--- src/rtl/mxv_pkg.sv ---
// Shared constants, command codes and sequencer states for the matrix-by-vector command front end.
// Also holds the expected LEN for each command, which depends on the current dimension N.
package mxv_pkg;

    localparam int DW    = 8;
    localparam int MAX_N = 8;

    localparam logic [7:0] SOF = 8'hFE;
    localparam logic [7:0] EOF = 8'hEF;

    typedef enum logic [2:0] {
        CMD_NONE   = 3'd0,
        CMD_SET_N  = 3'd1,
        CMD_RESEND = 3'd2,
        CMD_START  = 3'd3,
        CMD_LOAD_M = 3'd4,
        CMD_LOAD_V = 3'd5
    } cmd_e;

    typedef enum logic [2:0] {
        S_IDLE,
        S_LEN,
        S_CMD,
        S_PAYLOAD,
        S_EOF,
        S_EXEC,
        S_WAIT_DONE
    } state_e;

    // LEN counts CMD plus payload, so every legal value is at least 1.
    function automatic logic [7:0] expected_len(input cmd_e cmd, input logic [3:0] n);
        logic [7:0] n8;
        n8 = {4'd0, n};
        case (cmd)
            CMD_SET_N:             expected_len = 8'd2;
            CMD_RESEND, CMD_START: expected_len = 8'd1;
            CMD_LOAD_M:            expected_len = n8 * n8 + 8'd1;
            CMD_LOAD_V:            expected_len = n8 + 8'd1;
            default:               expected_len = 8'd0;
        endcase
    endfunction

endpackage

--- src/rtl/mxv_frame_timeout.sv ---
// Mid-frame inactivity timer: reloads on every received byte, counts down while a frame is open.
// Latency: expire is combinational from the count; a reload in the same cycle always suppresses it.
// Backpressure: none, a pure observer of the byte strobe.
module mxv_frame_timeout #(
    parameter int TIMEOUT = 50000
) (
    input  logic clk,
    input  logic rst,
    input  logic reload,
    input  logic run,
    output logic expire
);

    localparam int CW = $clog2(TIMEOUT + 1);

    logic [CW-1:0] cnt_q;

    always_ff @(posedge clk) begin
        if (rst || reload) begin
            cnt_q <= CW'(TIMEOUT - 1);
        end else if (run && cnt_q != '0) begin
            cnt_q <= cnt_q - CW'(1);
        end
    end

    assign expire = run && !reload && (cnt_q == '0);

endmodule

--- src/rtl/mxv_cmd_sequencer.sv ---
// Frame parser/sequencer: decodes UART command frames, routes payload into row/vector FIFOs, fires start/resend.
// Latency: pushes and all pulses are registered, one cycle after the byte or state that causes them.
// Backpressure: none on rx; frames arriving while a compute runs are rejected with err.
module mxv_cmd_sequencer #(
    parameter int DW      = mxv_pkg::DW,
    parameter int MAX_N   = mxv_pkg::MAX_N,
    parameter int TIMEOUT = 50000
) (
    input  logic             clk,
    input  logic             rst,
    input  logic [DW-1:0]    rx_data,
    input  logic             rx_valid,
    input  logic             mxv_done,
    output logic [DW-1:0]    fifo_data,
    output logic [MAX_N:0]   push_sel,
    output logic             fifo_clr,
    output logic [3:0]       n_cfg,
    output logic             mxv_start,
    output logic             resend,
    output logic [2:0]       cmd_code,
    output logic             busy,
    output logic             err
);

    import mxv_pkg::*;

    localparam int PW = MAX_N + 1;

    state_e         state_q, state_nxt;
    cmd_e           cmd_q, cmd_nxt;
    logic [DW-1:0]  len_q, len_nxt;
    logic [DW-1:0]  rem_q, rem_nxt;
    logic [DW-1:0]  narg_q, narg_nxt;
    logic [3:0]     col_q, col_nxt;
    logic [3:0]     row_q, row_nxt;
    logic           m_ok, m_ok_nxt;
    logic           v_ok, v_ok_nxt;
    logic [3:0]     n_nxt;
    logic [2:0]     code_nxt;
    logic           busy_nxt;
    logic [DW-1:0]  data_nxt;
    logic [PW-1:0]  push_nxt;
    logic           clr_nxt, start_nxt, resend_nxt, err_nxt;

    logic           tmo_run, tmo_expire;
    logic           cmd_legal;
    cmd_e           rx_cmd;

    assign tmo_run   = (state_q == S_LEN) || (state_q == S_CMD) ||
                       (state_q == S_PAYLOAD) || (state_q == S_EOF);
    assign cmd_legal = (rx_data >= DW'(1)) && (rx_data <= DW'(5));
    assign rx_cmd    = cmd_e'(rx_data[2:0]);

    mxv_frame_timeout #(.TIMEOUT(TIMEOUT)) u_timeout (
        .clk    (clk),
        .rst    (rst),
        .reload (rx_valid),
        .run    (tmo_run),
        .expire (tmo_expire)
    );

    always_comb begin
        state_nxt  = state_q;
        cmd_nxt    = cmd_q;
        len_nxt    = len_q;
        rem_nxt    = rem_q;
        narg_nxt   = narg_q;
        col_nxt    = col_q;
        row_nxt    = row_q;
        m_ok_nxt   = m_ok;
        v_ok_nxt   = v_ok;
        n_nxt      = n_cfg;
        code_nxt   = cmd_code;
        busy_nxt   = busy;
        data_nxt   = fifo_data;
        push_nxt   = '0;
        clr_nxt    = 1'b0;
        start_nxt  = 1'b0;
        resend_nxt = 1'b0;
        err_nxt    = 1'b0;

        case (state_q)
            S_IDLE: begin
                if (rx_valid && rx_data == DW'(SOF)) state_nxt = S_LEN;
            end
            S_LEN: begin
                if (rx_valid) begin
                    if (rx_data == '0) begin
                        err_nxt   = 1'b1;
                        state_nxt = S_IDLE;
                    end else begin
                        len_nxt   = rx_data;
                        state_nxt = S_CMD;
                    end
                end
            end
            S_CMD: begin
                if (rx_valid) begin
                    if (!cmd_legal || len_q != DW'(expected_len(rx_cmd, n_cfg))) begin
                        err_nxt   = 1'b1;
                        state_nxt = S_IDLE;
                    end else begin
                        cmd_nxt   = rx_cmd;
                        rem_nxt   = len_q - DW'(1);
                        col_nxt   = '0;
                        row_nxt   = '0;
                        state_nxt = (len_q == DW'(1)) ? S_EOF : S_PAYLOAD;
                        if (rx_cmd == CMD_LOAD_M) begin
                            clr_nxt  = 1'b1;
                            m_ok_nxt = 1'b0;
                        end
                        if (rx_cmd == CMD_LOAD_V) begin
                            clr_nxt  = 1'b1;
                            v_ok_nxt = 1'b0;
                        end
                    end
                end
            end
            S_PAYLOAD: begin
                if (rx_valid) begin
                    data_nxt = rx_data;
                    case (cmd_q)
                        CMD_LOAD_M: begin
                            push_nxt = PW'(1) << row_q;
                            // Row-major walk: column wraps at N-1 and bumps the row.
                            if (col_q == n_cfg - 4'd1) begin
                                col_nxt = '0;
                                row_nxt = row_q + 4'd1;
                            end else begin
                                col_nxt = col_q + 4'd1;
                            end
                        end
                        CMD_LOAD_V: push_nxt = PW'(1) << MAX_N;
                        CMD_SET_N:  narg_nxt = rx_data;
                        default:    ;
                    endcase
                    rem_nxt = rem_q - DW'(1);
                    if (rem_q == DW'(1)) state_nxt = S_EOF;
                end
            end
            S_EOF: begin
                if (rx_valid) begin
                    if (rx_data == DW'(EOF)) begin
                        state_nxt = S_EXEC;
                    end else begin
                        err_nxt   = 1'b1;
                        clr_nxt   = 1'b1;
                        m_ok_nxt  = 1'b0;
                        v_ok_nxt  = 1'b0;
                        state_nxt = S_IDLE;
                    end
                end
            end
            S_EXEC: begin
                state_nxt = S_IDLE;
                code_nxt  = cmd_q;
                case (cmd_q)
                    CMD_SET_N: begin
                        if (narg_q < DW'(2) || narg_q > DW'(MAX_N)) begin
                            err_nxt  = 1'b1;
                            code_nxt = cmd_code;
                        end else begin
                            n_nxt    = narg_q[3:0];
                            clr_nxt  = 1'b1;
                            m_ok_nxt = 1'b0;
                            v_ok_nxt = 1'b0;
                        end
                    end
                    CMD_LOAD_M: m_ok_nxt   = 1'b1;
                    CMD_LOAD_V: v_ok_nxt   = 1'b1;
                    CMD_RESEND: resend_nxt = 1'b1;
                    CMD_START: begin
                        if (m_ok && v_ok) begin
                            start_nxt = 1'b1;
                            busy_nxt  = 1'b1;
                            state_nxt = S_WAIT_DONE;
                        end else begin
                            err_nxt  = 1'b1;
                            code_nxt = cmd_code;
                        end
                    end
                    default: code_nxt = cmd_code;
                endcase
            end
            S_WAIT_DONE: begin
                // A new frame start during compute is flagged; any other byte is dropped.
                if (rx_valid && rx_data == DW'(SOF)) err_nxt = 1'b1;
                if (mxv_done) begin
                    busy_nxt  = 1'b0;
                    state_nxt = S_IDLE;
                end
            end
            default: state_nxt = S_IDLE;
        endcase

        if (tmo_expire) begin
            err_nxt   = 1'b1;
            clr_nxt   = 1'b1;
            m_ok_nxt  = 1'b0;
            v_ok_nxt  = 1'b0;
            push_nxt  = '0;
            state_nxt = S_IDLE;
        end
    end

    always_ff @(posedge clk) begin
        if (rst) begin
            state_q   <= S_IDLE;
            cmd_q     <= CMD_NONE;
            len_q     <= '0;
            rem_q     <= '0;
            narg_q    <= '0;
            col_q     <= '0;
            row_q     <= '0;
            m_ok      <= 1'b0;
            v_ok      <= 1'b0;
            n_cfg     <= 4'd2;
            cmd_code  <= 3'd0;
            busy      <= 1'b0;
            fifo_data <= '0;
            push_sel  <= '0;
            fifo_clr  <= 1'b0;
            mxv_start <= 1'b0;
            resend    <= 1'b0;
            err       <= 1'b0;
        end else begin
            state_q   <= state_nxt;
            cmd_q     <= cmd_nxt;
            len_q     <= len_nxt;
            rem_q     <= rem_nxt;
            narg_q    <= narg_nxt;
            col_q     <= col_nxt;
            row_q     <= row_nxt;
            m_ok      <= m_ok_nxt;
            v_ok      <= v_ok_nxt;
            n_cfg     <= n_nxt;
            cmd_code  <= code_nxt;
            busy      <= busy_nxt;
            fifo_data <= data_nxt;
            push_sel  <= push_nxt;
            fifo_clr  <= clr_nxt;
            mxv_start <= start_nxt;
            resend    <= resend_nxt;
            err       <= err_nxt;
        end
    end

endmodule

--- config.mk ---
export PLATFORM = asap7
export DESIGN_NAME = mxv_cmd_sequencer
export DESIGN_NICKNAME = d
export VERILOG_FILES = /design/src/rtl/mxv_pkg.sv /design/src/rtl/mxv_frame_timeout.sv /design/src/rtl/mxv_cmd_sequencer.sv
export SDC_FILE = /design/constraint.sdc
export NUM_CORES = 1
export LEC_CHECK = 0
export ABC_AREA = 1
export CAP_MARGIN = 20
export CORE_MARGIN = 1.2
export CORE_UTILIZATION = 31
export CORNER = TC
export CTS_CLUSTER_SIZE = 12
export DETAILED_ROUTE_END_ITERATION = 8
export DONT_BUFFER_PORTS = 1
export PLACE_DENSITY_LB_ADDON = 0.15
export SYNTH_ARGS = -nofsm -noshare
export SYNTH_HDL_FRONTEND = slang
export SYNTH_SLANG_ARGS = --single-unit
--- constraint.sdc ---
# times in ps, capacitances in fF
create_clock -name clk -period 571 [get_ports clk]
set_input_delay 28.55 -clock clk [delete_from_list [all_inputs] [get_ports clk]]
set_output_delay 28.55 -clock clk [all_outputs]
set_load 5 [all_outputs]
==> results of run 1 <==
[power groups by stage]
stage,registers [mW],clock network (mW),logic [mW]
floorplan,0.216,0,0.201
global placement,0.220,0,0.211
detailed placement,0.220,0,0.211
CTS,0.212,0.148,0.217
global route,0.213,0.153,0.228
finish,0.212,0.145,0.216
[cells by family after synthesis]
| family | synth area share (%) |
|---|---|
| buffers and inverters | 9.72 |
| xor gates and xnor gates | 3.63 |
| DFF | 30.8 |
| and+or+nand+nor | 32.8 |
| AOI/OAI and AO/OA | 23.0 |
[through the flow]
step	worst slack, ps	total power [mW]	util [%]
floorplan	217	0.417	-
global placement	178	0.431	31.8
detailed placement	169	0.432	31.8
CTS	165	0.576	33.5
global route	144	0.594	33.6
finish	166	0.574	33.6
[metal layers]
layer	part of all wire [%]	track usage [%]	wire (um)
M3	50	12.8	868
M7	0	0	0
M5	1.7	1.24	30
M6	0	0	0
M2	44	14.9	764
M4	5.0	1.64	87
[final cells by class]
| class | count | share of cell area, % |
|---|---|---|
| Clock buffer | 13 | 2.47 |
| Clock inverter | 3 | 0.612 |
| Inverter | 108 | 5.85 |
| Multi-Input combinational cell | 453 | 55.7 |
| Sequential cell | 85 | 28.9 |
| Tap cell | 118 | 4.01 |
| Timing Repair Buffer | 28 | 2.41 |
[registers in the layout, summed over array words and instances, names as in the netlist, 3 cells and up]
signal,count
state_q,3
len_q,8
col_q,4
fifo_data,8
row_q,4
push_sel,9
cmd_code,3
cmd_q,3
n_cfg,4
narg_q,8
u_timeout.cnt_q,16
rem_q,8
[tightest hold or removal path, stage by stage]
cell and delay (ps):
OA211x2 33, NAND2x1 12, AOI21x1 11
[cell usage in the layout, fill, tap and decap left out, types with 26 or more instances in the layout]
| cell | Yosys | final |
|---|---|---|
| INVx1 | 99 | 99 |
| DFFHQNx1 | 85 | 85 |
| NAND2x1 | 64 | 64 |
| OA21x2 | 52 | 52 |
| NOR2x1 | 45 | 45 |
| AO21x1 | 44 | 44 |
| AOI21x1 | 39 | 39 |
| AND3x1 | 32 | 32 |
| AND2x2 | 28 | 28 |
| BUFx2 | 16 | 26 |
[path summary, 6_finish.rpt]
kind	start	endpoint	slack, ps
setup / recovery	n_cfg[0]$_SDFFE_PP0P_	rem_q[4]$_SDFFE_PP0P_	166
setup reg to reg	n_cfg[0]$_SDFFE_PP0P_	rem_q[4]$_SDFFE_PP0P_	166
hold reg to reg	narg_q[7]$_SDFFE_PP0P_	narg_q[7]$_SDFFE_PP0P_	52
hold / removal	rx_valid	err$_SDFF_PP0_	6
==> impl_metrics.yaml, run 1 <==
setup_path:
  start_kind: "flop"
  cp.buffers_inverters: 1
  worst_path_max_delay_cell: "DFFHQNx1"
  cp.required_ps: 621
  crit_type: "reg2reg"
  worstRegToRegCells: 12
  crit_arrival_ps: 455
  end_kind: "flop"
  critPathMaxFanout: 8
  critPathTopFamily: "simple AND/OR/NAND/NOR gates"
  path_cells: "NOR2x2 > NAND2x1 > NAND2x1 > NAND2x2 > AO21x2 > AND2x4 > NAND2x2 > OAI21x1 > NAND2x2 > INVx6 > OAI21x1 > AOI21x1"
  max_stage_delay_ps: 107
  cp_num_cells: 12
  crit_path_frequent_cell: "NAND2x2"
logic_synthesis:
  synth_nets: 684
  yosys_register_bits: 85
  ys_types: 41
  syn_area_um2: 80.4
  synth_common_cells: "INVx1, DFFHQNx1, NAND2x1"
  ys_seq_area_share_pct: 30.8
  synth_area_per_cell_um2: 0.120
  yosys.area.top_type_share_pct: 30.8
  synthCells: 672
  async_flop_share_pct: 0
  synth_most_common_cell: "INVx1"
  ys_warn_count: 1
  synth_top_area_cell: "DFFHQNx1"
  yosys_most_used_dff: "DFFHQNx1"
  ys_top_cells_by_area: "DFFHQNx1, NAND2x1, OA21x2, AOI21x1, INVx1"
die:
  ios: 41
  initial_core_util_pct: 31.5
  die_w_um: 18.5
  core_um2: 255
  die_h_um: 18.5
  dieArea_um2: 342
  row_count: 59
cells_and_area:
  finalNonFillerCells: 808
  layout.area.seq_um2: 24.8
  finish.instance_area_um2: 85.7
  drive_gt1_share_pct: 26.5
  multi_input_area_um2: 47.8
  nFillCells: 1245
  syn2layout_area_growth_pct: 6.66
  diodes: 0
  nets: 697
grt:
  grt-ovfl-total: 0
  grt_pass1_vias: 5169
  grtUsageTotal_pct: 6.32
  grt_pass1_wl_mm: 2.75
  grt_start_max_net_pins: 31
clocking:
  h-tree-depth: 3
  cts-root-buf: "BUFx4"
  hold_buffers: 25
  cts.repair.resized: 0
  clock-sinks: 85
  clk_latency_ps: 67
  clk_path_buf_depth: 2
  cts_tree: "done"
  numCtsBuffers: 9
  cts_setup_buffers: 0
  path_clk_slew_ps: 29
pwr:
  switchingPower_mw: 0.215
  seq_power_share_pct: 37.0
  ir_drop_mv: 1.81
  p_leak_nw: 78.4
  p_int_mw: 0.359
  pwr-share-clk_pct: 25.3
  swShare_pct: 37.4
  power_density_nw_per_um2: 6690
  combPwrFrac_pct: 37.7
drt:
  ant_nets: 0
  drt-vias-per-instance: 6.79
  drc: 0
  drt-total-wl_mm: 1.75
  firstDrtPassIters: 4
  first_iter_violations: 81
  vias: 5487
  wl_per_cell_um: 2.17
run:
  cap_viol_max_count: 0
sta:
  fin_worst_skew_ps: 5.51
  finalCritPeriodShare_pct: 70.9
  tightest_slew_ps: 197
  min_period_ps: 405
  rsz0062_at_grt: "false"
  max_slew_margin_pct: 38.3
  slew_viol_final: 0
  hold_viol: 0
  max_freq_ghz: 2.47
  setup_viol: 0
  whs_ps: 5.55
  tns_ps: 0
min_path:
  holdPathStages: 3
  hp-class: "in2reg"
place:
  dp_hpwl_mm: 1.31
  dpl_cell_area_um2: 81.2
  portBuffers: 0
  numPlacedInstances: 766
  place_congestion: 0.549
outcome:
  status: "finished, final reports clean"
No activity file was read; power rests on OpenSTA's default activity.
==> run 2, diff against run 1 <==
--- a/config.mk
+++ b/config.mk
@@ -5,7 +5,7 @@
 export SDC_FILE = /design/constraint.sdc
 export NUM_CORES = 1
 export LEC_CHECK = 0
-export ABC_AREA = 1
+export ABC_AREA = 0
 export CAP_MARGIN = 20
 export CORE_MARGIN = 1.2
 export CORE_UTILIZATION = 31
==> constraint.sdc (replaced) <==
# times in ps, capacitances in fF
create_clock -name clk -period 400 [get_ports clk]
set_input_delay 20 -clock clk [delete_from_list [all_inputs] [get_ports clk]]
set_output_delay 20 -clock clk [all_outputs]
set_load 5 [all_outputs]
==> impl_metrics.yaml, run 2 <==
outcome:
  status: "finished, final reports clean"
cells_and_area:
  layout.area.seq_um2: 24.8
  syn2layout_area_growth_pct: 8.67
  layout_common_cells: "DFFHQNx1, INVx1, NAND2x1, OA211x2, AND3x1"
  largest-register: "u_timeout.cnt_q"
  multi_input_area_um2: 41.4
  utilization_pct: 34.3
  finalNonFillerCells: 727
  diodes: 0
  nFillCells: 1136
  nets: 622
  reg_top3: "u_timeout.cnt_q x16, push_sel x9"
  largest_reg_flops: 16
  final_common_cell: "DFFHQNx1"
  drive_gt1_share_pct: 32.2
logic_synthesis:
  ys_seq_area_share_pct: 34.1
  syn_area_um2: 72.6
  yosys.area.top_type_share_pct: 34.1
  yosys_most_used_dff: "DFFHQNx1"
  ys_warn_count: 1
  synth-xor-area-share_pct: 6.28
  yosys.area_share.simple_pct: 27.8
  synth_compound_area_share_pct: 22.7
  synth_top_area_cell: "DFFHQNx1"
  synth_nets: 598
  ys_types: 42
  synth_most_common_cell: "DFFHQNx1"
  ys_top_cells_by_area: "DFFHQNx1, OA211x2, NAND2x1, AND3x1, AO21x1"
  synth_area_per_cell_um2: 0.124
  synthAdderAreaFrac_pct: 0.181
  synthCells: 586
  synth_comb_area_leader: "simple AND/OR/NAND/NOR gates"
  yosys_register_bits: 85
  synth_common_cells: "DFFHQNx1, INVx1, NAND2x1"
  async_flop_share_pct: 0
setup_path:
  crit_arrival_ps: 436
  reg2reg_slack_ps: 18
  max_stage_delay_ps: 86
  start_kind: "flop"
  crit_type: "reg2reg"
  cp.buffers_inverters: 0
  cp.required_ps: 454
  critPathMaxFanout: 14
  crit_path_frequent_cell: "OA211x2"
  end_kind: "flop"
  critPathTopFamily: "simple AND/OR/NAND/NOR gates"
  path_cells: "OR2x2 > OA211x2 > OR3x1 > XNOR2x1 > AND4x2 > AO21x2 > AND2x2 > OA211x2"
  worst_path_max_delay_cell: "DFFHQNx1"
clocking:
  clk_latency_ps: 67
  clock-sinks: 85
  h-tree-depth: 3
  cts_setup_buffers: 0
  cts_tree: "done"
  cts.repair.resized: 0
  cts-root-buf: "BUFx4"
  path_clk_slew_ps: 28
  numCtsBuffers: 9
  clk_path_buf_depth: 2
drt:
  dr.max_layer_used: "M5"
  wl_per_cell_um: 2.36
  drt-vias-per-instance: 7.35
  firstDrtPassIters: 4
  wl_m2_um: 712
  drc: 0
  first_iter_violations: 145
  wl_m4_um: 130
  wl_m3_um: 843
  drt-total-wl_mm: 1.72
  ant_nets: 0
  vias: 5341
die:
  core_um2: 230
  ios: 41
  die_w_um: 17.7
  dieArea_um2: 313
  initial_core_util_pct: 31.5
  row_count: 56
  die_h_um: 17.7
pwr:
  seq_power_share_pct: 39.8
  switchingPower_mw: 0.260
  combPwrFrac_pct: 35.9
  power_density_nw_per_um2: 9820
  pwr-share-clk_pct: 24.3
  p_leak_nw: 74.8
  swShare_pct: 33.6
  p_int_mw: 0.515
  ir_drop_mv: 2.73
sta:
  whs_ps: 5.22
  fin_worst_skew_ps: 4.82
  finalCritPeriodShare_pct: 95.6
  tns_ps: 0
  min_period_ps: 382
  slew_viol_final: 0
  max_freq_ghz: 2.61
  rsz0062_at_grt: "false"
  setup_viol: 0
  hold_viol: 0
  max_slew_margin_pct: 53.2
  tightest_slew_ps: 150
place:
  numPlacedInstances: 677
  dp_hpwl_mm: 1.22
  portBuffers: 0
  place_congestion: 0.545
grt:
  grt_pass1_wl_mm: 2.64
  grt_start_max_net_pins: 38
  grt-ovfl-total: 0
  grt_pass1_vias: 4941
  grtUsageTotal_pct: 6.56
run:
  cap_viol_max_count: 0
min_path:
  hp-class: "in2reg"
==> run 2: cell types whose count changed in the layout (fill, tap and decap cells not counted), sizes merged, moves of 12 or more <==
| cell | previous run | this run |
|---|---|---|
| AND2 | 30 | 18 |
| AND3 | 32 | 46 |
| AOI21 | 39 | 19 |
| BUF | 41 | 63 |
| INV | 110 | 72 |
| NAND2 | 70 | 47 |
| NAND3 | 17 | 2 |
| NOR2 | 51 | 21 |
| OA21 | 52 | 23 |
| OA211 | 12 | 45 |
| OAI21 | 21 | 4 |
| XNOR2 | 4 | 17 |
==> run 2: tightest hold or removal path: cells and delay by family <==
family	cells	cell delay, ps
AO/OA/AOI/OAI	1	32
buffers and inverters	2	36
==> run 2: kinds of logic after synthesis <==
kind of cell,Yosys count
DFF,85
adders and majority gates,1
and+or+nand+nor,216
xor gates and xnor gates,28
buffers and inverters,107
AOI/OAI and AO/OA,149
==> run 2: routing by layer <==
metal  up-vias  track usage, %
M7           -               0
M6           0               0
M4          32            1.98
M2        2952            15.0
M5           0            1.46
M1        2094               -
M3         263            13.4
==> run 2: timing repair <==
| action | 4_1_cts | 5_1_grt |
|---|---|---|
| hold buffers | 30 | 4 |
| endpoints found under the hold margin | 64 | 5 |
| setup endpoints to repair | 0 | 0 |
==> run 2: worst paths after layout <==
kind	start	endpoint	cells past startpoint
setup / recovery	n_cfg[2]$_SDFFE_PP0P_	rem_q[6]$_SDFFE_PP0P_	8
hold / removal	rx_data[4]	narg_q[4]$_SDFFE_PP0P_	3
setup reg to reg	n_cfg[2]$_SDFFE_PP0P_	rem_q[6]$_SDFFE_PP0P_	8
hold reg to reg	cmd_code[2]$_SDFFE_PP0P_	cmd_code[2]$_SDFFE_PP0P_	2
==> run 2: power groups by stage <==
stage               registers (mW)  logic (mW)  clock network (mW)
finish                       0.308       0.278               0.189
floorplan                    0.311       0.255                   0
CTS                          0.308       0.278               0.191
global route                 0.309       0.291               0.200
global placement             0.319       0.268                   0
detailed placement           0.319       0.268                   0
==> run 2: final cells by class <==
class                      count  area share, %
multi-input combinational    394           52.5
sequential                    85           31.4
timing repair buffer          51           5.02
tap                          112           4.14
inverter                      69           3.97
clock buffer                  12           2.24
clock inverter                 4          0.757
==> run 2: per-stage QoR <==
stage / power [mW] / cell area [um2] / setup slack (ps)
after floorplan: 0.566 / 72.6 / 47.4
after global placement: 0.587 / 74.1 / 19.6
after detailed placement: 0.588 / 74.1 / 18.2
after CTS: 0.777 / 78.6 / 17.0
after global routing: 0.800 / 78.9 / 4.94
final: 0.775 / 78.9 / 17.6
